### src/rtl/dmem_ctrl_fsm_pkg.sv
// Shared types for the data-memory controller: FSM state encoding and the
// latched dcache request that drives the dcache port.
package dmem_ctrl_fsm_pkg;

  typedef enum logic [1:0] {
    IDLE       = 2'd0,
    STORE_WAIT = 2'd1,
    LOAD_WAIT  = 2'd2,
    DRAIN      = 2'd3
  } dmem_fsm_state_t;

  typedef struct packed {
    logic [31:0] addr;
    logic [3:0]  rmask;
    logic [3:0]  wmask;
    logic [31:0] wdata;
  } dmem_req_t;

  function automatic logic [31:0] word_align(input logic [31:0] byte_addr);
    return {byte_addr[31:2], 2'b00};
  endfunction

endpackage

### src/rtl/dmem_ctrl_fsm.sv
// Single-port dcache controller serving the store RS (priority) and load RS,
// one transaction at a time, with silent draining of flushed accesses.
module dmem_ctrl_fsm
  import dmem_ctrl_fsm_pkg::*;
#(
  parameter int ROB_DEPTH = 3
) (
  input  logic                 clk,
  input  logic                 rst_n,
  input  logic                 move_flush,
  input  logic                 dmem_w_rqst,
  input  logic [31:0]          store_addr,
  input  logic [3:0]           store_wmask,
  input  logic [31:0]          store_wdata,
  output logic                 store_rs_pop,
  input  logic                 dmem_r_rqst,
  input  logic [31:0]          load_addr,
  input  logic [3:0]           load_rmask,
  input  logic [ROB_DEPTH-1:0] load_rob,
  output logic                 load_accept,
  output logic                 load_resp_valid,
  output logic [ROB_DEPTH-1:0] load_resp_rob,
  output logic [31:0]          load_resp_rdata,
  output logic [31:0]          dmem_addr,
  output logic [3:0]           dmem_rmask,
  output logic [3:0]           dmem_wmask,
  output logic [31:0]          dmem_wdata,
  input  logic [31:0]          dmem_rdata,
  input  logic                 dmem_resp
);

  dmem_fsm_state_t      state_q, state_d;
  dmem_req_t            req_q, req_d;
  logic [ROB_DEPTH-1:0] rob_q, rob_d;

  // NOTE: sequential state uses non-blocking assignments so every register
  // samples its pre-edge value, independent of statement order.
  always_ff @(posedge clk or negedge rst_n) begin
    if (!rst_n) begin
      state_q <= IDLE;
      req_q   <= '0;
      rob_q   <= '0;
    end else begin
      state_q <= state_d;
      req_q   <= req_d;
      rob_q   <= rob_d;
    end
  end

  // NOTE: every signal gets a hold default first so no path leaves it
  // unassigned, which would otherwise infer a latch.
  always_comb begin
    state_d = state_q;
    req_d   = req_q;
    rob_d   = rob_q;
    unique case (state_q)
      IDLE: begin
        if (!move_flush) begin
          if (dmem_w_rqst) begin
            state_d = STORE_WAIT;
            req_d   = '{addr:  word_align(store_addr),
                        rmask: 4'b0000,
                        wmask: store_wmask,
                        wdata: store_wdata};
            rob_d   = '0;
          end else if (dmem_r_rqst) begin
            state_d = LOAD_WAIT;
            req_d   = '{addr:  word_align(load_addr),
                        rmask: load_rmask,
                        wmask: 4'b0000,
                        wdata: 32'h0};
            rob_d   = load_rob;
          end
        end
      end
      STORE_WAIT, LOAD_WAIT: begin
        if (dmem_resp) begin
          state_d = IDLE;
          req_d   = '0;
          rob_d   = '0;
        end else if (move_flush) begin
          state_d = DRAIN;
        end
      end
      DRAIN: begin
        if (dmem_resp) begin
          state_d = IDLE;
          req_d   = '0;
          rob_d   = '0;
        end
      end
      default: begin
        state_d = IDLE;
        req_d   = '0;
        rob_d   = '0;
      end
    endcase
  end

  // Pulses are qualified by rst_n so requests held during reset stay invisible.
  always_comb begin
    store_rs_pop    = rst_n && (state_q == STORE_WAIT) && dmem_resp && !move_flush;
    load_accept     = rst_n && (state_q == IDLE) && !move_flush
                      && !dmem_w_rqst && dmem_r_rqst;
    load_resp_valid = rst_n && (state_q == LOAD_WAIT) && dmem_resp && !move_flush;
    load_resp_rob   = load_resp_valid ? rob_q : '0;
    load_resp_rdata = load_resp_valid ? dmem_rdata : 32'h0;
    dmem_addr       = req_q.addr;
    dmem_rmask      = req_q.rmask;
    dmem_wmask      = req_q.wmask;
    dmem_wdata      = req_q.wdata;
  end

endmodule
### config.mk
export PLATFORM = ihp-sg13g2
export DESIGN_NAME = dmem_ctrl_fsm
export DESIGN_NICKNAME = d
export VERILOG_FILES = /design/src/rtl/dmem_ctrl_fsm_pkg.sv /design/src/rtl/dmem_ctrl_fsm.sv
export SDC_FILE = /design/constraint.sdc
export NUM_CORES = 1
export LEC_CHECK = 0
export ABC_AREA = 1
export ABC_CLOCK_PERIOD_IN_PS = 1400
export BUFFER_PORTS_ARGS = -buffer_cell sg13g2_buf_2
export CORE_ASPECT_RATIO = 0.8
export CORE_MARGIN = 25
export CORE_UTILIZATION = 49
export DETAILED_ROUTE_END_ITERATION = 10
export PLACE_DENSITY = 0.88
export SLEW_MARGIN = 20
export SYNTH_ARGS = -nofsm -noshare
export SYNTH_HDL_FRONTEND = slang
export SYNTH_SLANG_ARGS = --single-unit
### constraint.sdc
create_clock -name clk -period 1.4 [get_ports clk]
set_input_delay 0.07 -clock clk [delete_from_list [all_inputs] [get_ports clk]]
set_output_delay 0.07 -clock clk [all_outputs]
set_load 0.01 [all_outputs]
==> impl_metrics.toml, run 1 <==
[status]
status = "complete, but fails checks"
violations = "negative hold slack, max-fanout violations"

[worst_setup_path]
crit_path_frequent_cell = "nand2_1"
critical_path_arrival_ns = 1.57
r2r-end = "dmem_addr[14]$_DFFE_PN0P_"
slowest_stage = "dlygate4sd3_1"
max_stage_delay_ns = 0.41
r2r-start = "state_q[0]$_DFFE_PN0P_"
crit_path_start_kind = "register"
crit_chain = "nor3_2 -> buf_8 -> buf_2 -> nand2_1 -> o21ai_1 -> dlygate4sd3_1 -> nand2_1 -> nand2_1"
crit_required_ns = 1.62
critPathCaptureType = "register"
critical_path.top_delay_family = "buffers and inverters"
critical_path_class = "register to register"
crit_fanout = 8
rr_worst_depth = 8
reg2reg_slack_ns = 0.05
cp_num_buf_inv = 3

[cts]
clock_tree.buffer_depth = 2
clk_latency_ns = 0.33
cts_tree = "done"
clockRootBuffer = "buf_4"
clkSlewWorstSetupHoldPaths_ns = 0.03
h-tree-depth = 4
tritoncts.num_buffers = 17
numClockSinks = 75

[grt]
grt_antenna_before_repair = 0
grt_pass1_wl_mm = 36.4
grt_pass1_vias = 4705
grt_max_degree = 17
use_metal2_pct = 30.2
metal4_usage_pct = 0.606
busiest_layer = "Metal2"
track_usage_pct = 11.6
grt_use_metal3_pct = 17.4
overflow = 0

[floorplan]
dieHeight_um = 156
core_area_sq_mm = 0.0135
initial_core_util_pct = 51.2
die_w_um = 183
dieArea_sq_mm = 0.0286
io_pins = 255
fp-row-count = 27
nWellTaps = 0

[sta]
maxSlewViolCount = 0
setup_viol = 0
hold_viol_final = 1
fmax_mhz = 739
final.setup_skew_ns = 0.00383
whs_ns = -0.00149
fin_crit_ns = 1.35
period_share_pct = 96.6
drv_fanout = 1
max_slew_margin_pct = 90.6
finalSetupTns_ns = 0
tightestPinTransition_ns = 0.237

[yosys]
syn_inst = 485
synth_area_sq_mm = 0.00693
yosysWarnings = 1
syn_area_per_cell_sq_um = 14.3
ys_seq_area_share_pct = 53.0
synthDistinctLibCells = 19
synth_seq_cells = 75

[drt]
vias = 4816
drt_iter0_drc = 357
drt-vias-per-instance = 5.45
antenna_left = 0
dr.pass1.iters = 5
routed_wl_mm = 25.4
drc = 0
wire_per_inst_um = 28.7

[placed_design]
hpwl_mm = 18.2
port_buffers = 248
gp_congestion = 0.662
placed_cell_area_sq_mm = 0.00937

[pwr]
p_switching_w = 0.00255
power_density_mw_per_mm2 = 792
combPwrFrac_pct = 34.6
internal_power_w = 0.00646
power.total_w = 0.00901
p_clk_share_pct = 15.9
pwr-share-seq_pct = 49.5
vdd.ir_drop.worst_v = 0.0211
switching_share_pct = 28.3
p_leak_nw = 257

[worst_hold_path]
whs_path_depth = 5
holdPathEnd = "dmem_addr[12]$_DFFE_PN0P_"
hp-class = "input pin to register"
hp-start = "store_addr[12]"

[cells_and_area]
areaGrowthSynthToFinish_pct = 64.2
diodes = 0
fin_area_sq_mm = 0.0114
drive_gt1_share_pct = 33.3
final_net_count = 1026
fin_util_pct = 84.2

[flow_run]
max_cap_viol_count = 0
[worst max-delay path by stage]
stage                                       from                         end  slack (ns)  cells after the start
after floorplan           state_q[0]$_DFFE_PN0P_   dmem_rmask[0]$_DFFE_PN0P_        0.48                      8
after global placement    state_q[1]$_DFFE_PN0P_   dmem_rmask[3]$_DFFE_PN0P_        0.28                      7
after detailed placement  state_q[1]$_DFFE_PN0P_  dmem_wdata[12]$_DFFE_PN0P_        0.23                      7
after CTS                 state_q[0]$_DFFE_PN0P_            load_resp_rob[2]        0.01                      8
after global routing      state_q[0]$_DFFE_PN0P_   dmem_addr[15]$_DFFE_PN0P_      -0.003                      8
final                     state_q[0]$_DFFE_PN0P_   dmem_addr[14]$_DFFE_PN0P_        0.05                      8
[flip-flops by register name, indices dropped and copies added (netlist names)]
| signal | count |
|---|---|
| dmem_rmask | 4 |
| dmem_wmask | 4 |
| dmem_wdata | 32 |
| dmem_addr | 30 |
| state_q | 2 |
| rob_q | 3 |
[tightest hold or removal path: stages]
cell	delay, ns
buf_2	0.06
nand2_1	0.04
o21ai_1	0.05
nand2_1	0.04
nand2_1	0.04
[what timing repair did]
item,CTS,global route
resized for setup,4,22
pin swaps,0,1
hold endpoints to repair,74,0
setup endpoints to repair,20,41
setup buffers,0,9
hold buffers,92,0
[metal layers]
layer,up-vias,routed length [um],part of all wire [%]
Metal3,192,11100,44
Metal5,-,0,0
Metal4,0,1170,4.6
Metal1,2353,-,-
Metal2,2271,13100,51
[logic make-up after synthesis]
group	synth area share (%)
compound gates	9.69
xor+xnor	0.209
buf+inv	7.54
flops	53.0
other cells	0.105
simple gates	29.4
[power groups by stage]
stage,registers [W],clock network [W],logic (W)
2_1_floorplan,0.00457,0,0.00124
3_3_place_gp,0.00443,0,0.00257
3_5_place_dp,0.00446,0,0.00265
4_1_cts,0.00445,0.00145,0.00299
5_1_grt,0.00452,0.00153,0.00341
6_report,0.00446,0.00143,0.00312
[layout make-up]
| type | count | area, sq um |
|---|---|---|
| clock buffers | 17 | 392 |
| clock inverters | 5 | 27.2 |
| fillers | 446 | 2140 |
| inverters | 36 | 198 |
| multi-input cells | 342 | 2730 |
| flip-flops and latches | 75 | 3680 |
| tie cells | 2 | 14.5 |
| repair buffers | 407 | 4340 |
[placed cells by master, fill, tap and decap left out, drive strengths merged, types with 2 or more instances in the layout]
cell type / n
dlygate4sd3: 86
dfrbpq: 75
nor2b: 37
buf: 335
nor2: 5
dlygate4sd2: 3
inv: 41
o21ai: 74
nand2: 216
nand2b: 2
nor3: 2
tielo: 2
nand3: 5
[through the flow]
step / std cells / setup WS [ns]
4_1_cts: 878 / 0.0124
5_1_grt: 884 / -0.00333
6_report: 884 / 0.0469
2_1_floorplan: 486 / 0.478
3_3_place_gp: 764 / 0.276
3_5_place_dp: 764 / 0.230
[cells in the mapped netlist (all sizes together)]
| master | count | area, sq um |
|---|---|---|
| dfrbpq | 75 | 3670 |
| inv | 36 | 198 |
| xor2 | 1 | 14.5 |
| nand2b | 2 | 18.1 |
| o21ai | 74 | 671 |
| buf | 31 | 325 |
| nand3 | 5 | 45.4 |
| tielo | 1 | 7.26 |
| nand2 | 216 | 1570 |
| nor3 | 2 | 25.4 |
| nor2 | 5 | 39.9 |
| nor2b | 37 | 339 |
(Power assumes the default switching activity.)
==> inputs of run 2 (changes only) <==
--- a/config.mk
+++ b/config.mk
@@ -6,13 +6,13 @@
 export NUM_CORES = 1
 export LEC_CHECK = 0
 export ABC_AREA = 1
-export ABC_CLOCK_PERIOD_IN_PS = 1400
+export ABC_CLOCK_PERIOD_IN_PS = 1520
 export BUFFER_PORTS_ARGS = -buffer_cell sg13g2_buf_2
 export CORE_ASPECT_RATIO = 0.8
 export CORE_MARGIN = 25
-export CORE_UTILIZATION = 49
+export CORE_UTILIZATION = 46
 export DETAILED_ROUTE_END_ITERATION = 10
-export PLACE_DENSITY = 0.88
+export PLACE_DENSITY = 0.83
 export SLEW_MARGIN = 20
 export SYNTH_ARGS = -nofsm -noshare
 export SYNTH_HDL_FRONTEND = slang
==> constraint.sdc (replaced) <==
create_clock -name clk -period 1.52 [get_ports clk]
set_input_delay 0.076 -clock clk [delete_from_list [all_inputs] [get_ports clk]]
set_output_delay 0.076 -clock clk [all_outputs]
set_load 0.01 [all_outputs]
==> impl_metrics.toml, run 2 (synthesis results as in run 1) <==
[pwr]
power.total_w = 0.00824
vdd.ir_drop.worst_v = 0.0254
p_leak_nw = 297
power_density_mw_per_mm2 = 722

[placed_design]
gp_congestion = 0.638
port_buffers = 248
hpwl_mm = 18.2
placed_cell_area_sq_mm = 0.00935
pre_cts_ws_ns = 0.162

[worst_setup_path]
max_stage_delay_ns = 0.36
critPathCaptureType = "register"
crit_path_frequent_cell = "nand2_1"
critical_path_arrival_ns = 1.70
crit_chain = "nor3_2 -> buf_2 -> buf_1 -> buf_1 -> nand2_1 -> o21ai_1 -> nand2_1 -> nand2_1 -> dlygate4sd3_1"
critical_path.top_delay_family = "buffers and inverters"
crit_required_ns = 1.74
crit_path_start_kind = "register"
critical_path_class = "register to register"
cp_num_buf_inv = 4
crit_fanout = 6
slowest_stage = "dlygate4sd3_1"

[sta]
whs_ns = 0.0106
setup_ws_ns = 0.0360
fmax_mhz = 674
max_slew_margin_pct = 90.2
drv_fanout = 1
final.setup_skew_ns = 0.00799
maxSlewViolCount = 0
period_share_pct = 97.6
hold_viol_final = 0
tightestPinTransition_ns = 0.246
fin_crit_ns = 1.48
setup_viol = 0

[cells_and_area]
diodes = 0
largest_register_ffs = 32
layout_commonest_cell = "buf_2"
drive_gt1_share_pct = 32.5
fin_util_pct = 79.1
final_net_count = 1034
fin_area_sq_mm = 0.0114
areaGrowthSynthToFinish_pct = 64.7
mostFrequentLayoutCells = "buf_2, nand2_1, dlygate4sd3_1, o21ai_1, dfrbpq_1"

[drt]
drt_iter0_drc = 375
routed_wl_mm = 25.5
drc = 0
wire_per_inst_um = 28.6
wl_metal2_mm = 13.0
antenna_left = 0
metal4_length_mm = 1.22
wl_metal3_mm = 11.2
drt-vias-per-instance = 5.40
dr.pass1.iters = 5
vias = 4815

[worst_hold_path]
hp-class = "input pin to register"

[cts]
clkSlewWorstSetupHoldPaths_ns = 0.03
clk_latency_ns = 0.33
tritoncts.num_buffers = 17
cts_tree = "done"
numClockSinks = 75
clock_tree.buffer_depth = 2
clockRootBuffer = "buf_4"
h-tree-depth = 4

[floorplan]
dieArea_sq_mm = 0.0299
die_w_um = 187
nWellTaps = 0
initial_core_util_pct = 48.0
fp-row-count = 28
io_pins = 255
dieHeight_um = 160
core_area_sq_mm = 0.0144

[grt]
grt_antenna_before_repair = 0
grt_pass1_wl_mm = 36.1
track_usage_pct = 10.9
grt_pass1_vias = 4582
overflow = 0
grt_max_degree = 17

[status]
violations = "max-fanout violations"
status = "complete, but fails checks"

[flow_run]
max_cap_viol_count = 0
[run 2: cell count changes in the layout (fill, tap and decap cells not counted), sizes merged]
cell         delta
dlygate4sd3     +9
dlygate4sd2     -3
buf             +2
[run 2: path summary, 6_finish.rpt]
check | start | to | slack (ns) | depth (start not counted)
min in group asynchronous | rst_n | dmem_wdata[20]$_DFFE_PN0P_ | 0.36 | 2
max in group asynchronous | rst_n | dmem_addr[20]$_DFFE_PN0P_ | 0.48 | 5
min | load_addr[8] | dmem_addr[8]$_DFFE_PN0P_ | 0.01 | 5
max | state_q[0]$_DFFE_PN0P_ | dmem_addr[11]$_DFFE_PN0P_ | 0.04 | 9
max reg2reg | state_q[0]$_DFFE_PN0P_ | dmem_addr[11]$_DFFE_PN0P_ | 0.04 | 9
min reg2reg | dmem_wdata[9]$_DFFE_PN0P_ | dmem_wdata[9]$_DFFE_PN0P_ | 0.29 | 2
[run 2: metal layers]
layer | vias to the layer above | global-route usage [%] | part of all wire (%)
Metal5 | - | 0 | 0.0078
Metal4 | 2 | 0.530 | 4.8
Metal3 | 183 | 17.2 | 44
Metal2 | 2264 | 26.8 | 51
Metal1 | 2366 | - | -
[run 2: area by class of cell]
cell class	instances	area, sq um
Tie cell	2	14.5
Timing Repair Buffer	415	4380
Clock inverter	5	27.2
Multi-Input combinational cell	342	2730
Sequential cell	75	3680
Fill cell	593	3010
Inverter	36	198
Clock buffer	17	392
[run 2: per-stage QoR]
| stage | setup TNS [ns] | std cells |
|---|---|---|
| floorplan | 0 | 486 |
| global route | -0.0747 | 892 |
| detailed placement | 0 | 766 |
| finish | 0 | 892 |
| global placement | 0 | 765 |
| CTS | 0 | 878 |
[run 2: worst register-to-register path, stage delays in order (launching register included)]
cell and delay, ns:
dfrbpq_1 0.24, nor3_2 0.13, buf_2 0.13, buf_1 0.11, buf_1 0.16, nand2_1 0.08, o21ai_1 0.05, nand2_1 0.07
nand2_1 0.04, dlygate4sd3_1 0.36
[run 2: timing repair]
item | CTS | global route
resized for setup | 0 | 8
endpoints found under the hold margin | 72 | 5
endpoints found under the setup margin | 0 | 32
setup buffers | 0 | 9
hold buffers | 90 | 5
[run 2: where the power goes]
part,internal [W],total (W),switching (W)
sequential,0.00380,0.00411,0.000307
clock,0.000802,0.00131,0.000513
combinational,0.00131,0.00282,0.00151
total,0.00591,0.00824,0.00233
==> inputs of run 3 (changes only) <==
--- a/config.mk
+++ b/config.mk
@@ -11,8 +11,10 @@
 export CORE_ASPECT_RATIO = 0.8
 export CORE_MARGIN = 25
 export CORE_UTILIZATION = 46
+export CTS_BUF_LIST = sg13g2_buf_4 sg13g2_buf_8
 export DETAILED_ROUTE_END_ITERATION = 10
-export PLACE_DENSITY = 0.83
+export PLACE_DENSITY = 0.85
+export REMOVE_ABC_BUFFERS = 1
 export SLEW_MARGIN = 20
 export SYNTH_ARGS = -nofsm -noshare
 export SYNTH_HDL_FRONTEND = slang
==> impl_metrics.toml, run 3 (synthesis results as in run 1) <==
[grt]
grt_max_degree = 17
grt_pass1_vias = 4689
track_usage_pct = 10.7
overflow = 0
grt_pass1_wl_mm = 35.4
grt_antenna_before_repair = 0

[cells_and_area]
largest_register_ffs = 32
fin_area_sq_mm = 0.0110
multi_input_area_sq_mm = 0.00273
layout_commonest_cell = "buf_2"
drive_gt1_share_pct = 32.3
mostFrequentLayoutCells = "buf_2, nand2_1, o21ai_1, dlygate4sd3_1, dfrbpq_1"
final_net_count = 1003
diodes = 0
register_area_sq_mm = 0.00368
areaGrowthSynthToFinish_pct = 58.5
fillers = 612

[pwr]
vdd.ir_drop.worst_v = 0.0277
switching_share_pct = 28.6
p_leak_nw = 317
power.total_w = 0.00806
p_clk_share_pct = 16.6
power_density_mw_per_mm2 = 734
p_switching_w = 0.00230
pwr-share-seq_pct = 50.9
combPwrFrac_pct = 32.6
internal_power_w = 0.00576

[drt]
routed.top_layer = "Metal4"
drt-vias-per-instance = 5.26
antenna_left = 0
metal4_length_um = 840
wl_metal3_mm = 11.9
wl_metal2_mm = 11.6
routed_wl_mm = 24.3
wire_per_inst_um = 28.2
vias = 4527
dr.pass1.iters = 4
drc = 0
drt_iter0_drc = 333

[sta]
setup_viol = 0
final.setup_skew_ns = 0.00321
max_slew_margin_pct = 89.9
fmax_mhz = 722
period_share_pct = 91.1
maxSlewViolCount = 0
rsz0062_at_grt = "false"
tightestPinTransition_ns = 0.253
hold_viol_final = 0
drv_fanout = 1
fin_crit_ns = 1.38

[worst_setup_path]
critical_path_class = "input pin to output port"
critical_path_arrival_ns = 1.31
crit_fanout = 8
crit_required_ns = 1.44
crit_path_start_kind = "input pin"
critPathCaptureType = "output port"

[status]
violations = "max-fanout violations"
status = "complete, but fails checks"

[placed_design]
gp_congestion = 0.642
port_buffers = 248
hpwl_mm = 18.4
placed_cell_area_sq_mm = 0.00930

[flow_run]
max_cap_viol_count = 0

[floorplan]
core_area_sq_mm = 0.0144
dieHeight_um = 160
fp-row-count = 28
initial_core_util_pct = 48.0
nWellTaps = 0
io_pins = 255
dieArea_sq_mm = 0.0299
die_w_um = 187

[cts]
clkSlewWorstSetupHoldPaths_ns = 0.03
h-tree-depth = 4
clock_tree.buffer_depth = 2
tritoncts.num_buffers = 17
clk_latency_ns = 0.33
numClockSinks = 75
cts_tree = "done"
clockRootBuffer = "buf_4"

[worst_hold_path]
hp-class = "input pin to register"
==> run 3: cell count changes in the layout (fill, tap and decap cells not counted) <==
cell | before | now
buf_2 | 262 | 250
buf_1 | 54 | 57
dlygate4sd3_1 | 95 | 74
buf_4 | 5 | 3
dfrbpq_2 | 1 | 2
dfrbpq_1 | 74 | 73
buf_8 | 16 | 17
==> run 3: worst max-delay path, cell delays in order <==
cell and delay (ns):
dlygate4sd3_1 0.35, buf_4 0.12, nand3_1 0.12, nor2_2 0.10, inv_2 0.04, buf_1 0.12, buf_2 0.14, nor2b_1 0.11
buf_2 0.12
==> run 3: worst paths after layout <==
| check | slack [ns] | from | cells past startpoint | to |
|---|---|---|---|---|
| worst max-delay path | 0.14 | rst_n | 9 | load_resp_rdata[20] |
| worst max register to register | 0.14 | state_q[1]$_DFFE_PN0P_ | 8 | dmem_addr[28]$_DFFE_PN0P_ |
| worst min-delay path | 0.02 | store_addr[12] | 5 | dmem_addr[12]$_DFFE_PN0P_ |
| max in group asynchronous | 0.62 | rst_n | 4 | dmem_addr[19]$_DFFE_PN0P_ |
| min in group asynchronous | 0.33 | rst_n | 2 | dmem_wdata[9]$_DFFE_PN0P_ |
| worst min register to register | 0.29 | rob_q[2]$_DFFE_PN0P_ | 2 | rob_q[2]$_DFFE_PN0P_ |
==> run 3: final cells by class <==
| type | count | share of cell area [%] |
|---|---|---|
| clock buffers | 17 | 3.57 |
| clock inverters | 5 | 0.248 |
| inverters | 36 | 1.80 |
| multi-input cells | 342 | 24.9 |
| flip-flops and latches | 75 | 33.5 |
| tie cells | 2 | 0.132 |
| repair buffers | 384 | 35.9 |
==> run 3: power groups by stage <==
stage	Clock, W	Combinational, W	Sequential, W
3_3_place_gp	0	0.00231	0.00409
3_5_place_dp	0	0.00240	0.00411
5_1_grt	0.00145	0.00291	0.00417
6_report	0.00133	0.00262	0.00410
2_1_floorplan	0	0.000961	0.00420
4_1_cts	0.00135	0.00259	0.00409
==> run 3: repair_timing <==
item	4_1_cts	5_1_grt
hold buffers	73	1
endpoints found under the setup margin	0	23
setup buffers	0	5
endpoints found under the hold margin	63	1
gates resized for setup	0	5
==> run 3: per-stage QoR <==
| stage | util (%) | hold WS (ns) | std cells | setup WS (ns) | setup TNS, ns |
|---|---|---|---|---|---|
| floorplan | - | 0.173 | 455 | -1.08 | -50.45 |
| global placement | 64.4 | 0.252 | 760 | 0.292 | 0 |
| detailed placement | 64.4 | 0.254 | 760 | 0.220 | 0 |
| CTS | 75.6 | 0.000407 | 855 | 0.0824 | 0 |
| global route | 76.1 | 0.000662 | 861 | 0.0102 | 0 |
| finish | 76.1 | 0.0152 | 861 | 0.135 | 0 |
==> run 3: per-layer routing <==
layer	vias to the layer above	GRT usage, %
Metal4	0	0.265
Metal3	147	18.2
Metal1	2297	-
Metal5	-	0
Metal2	2083	24.9
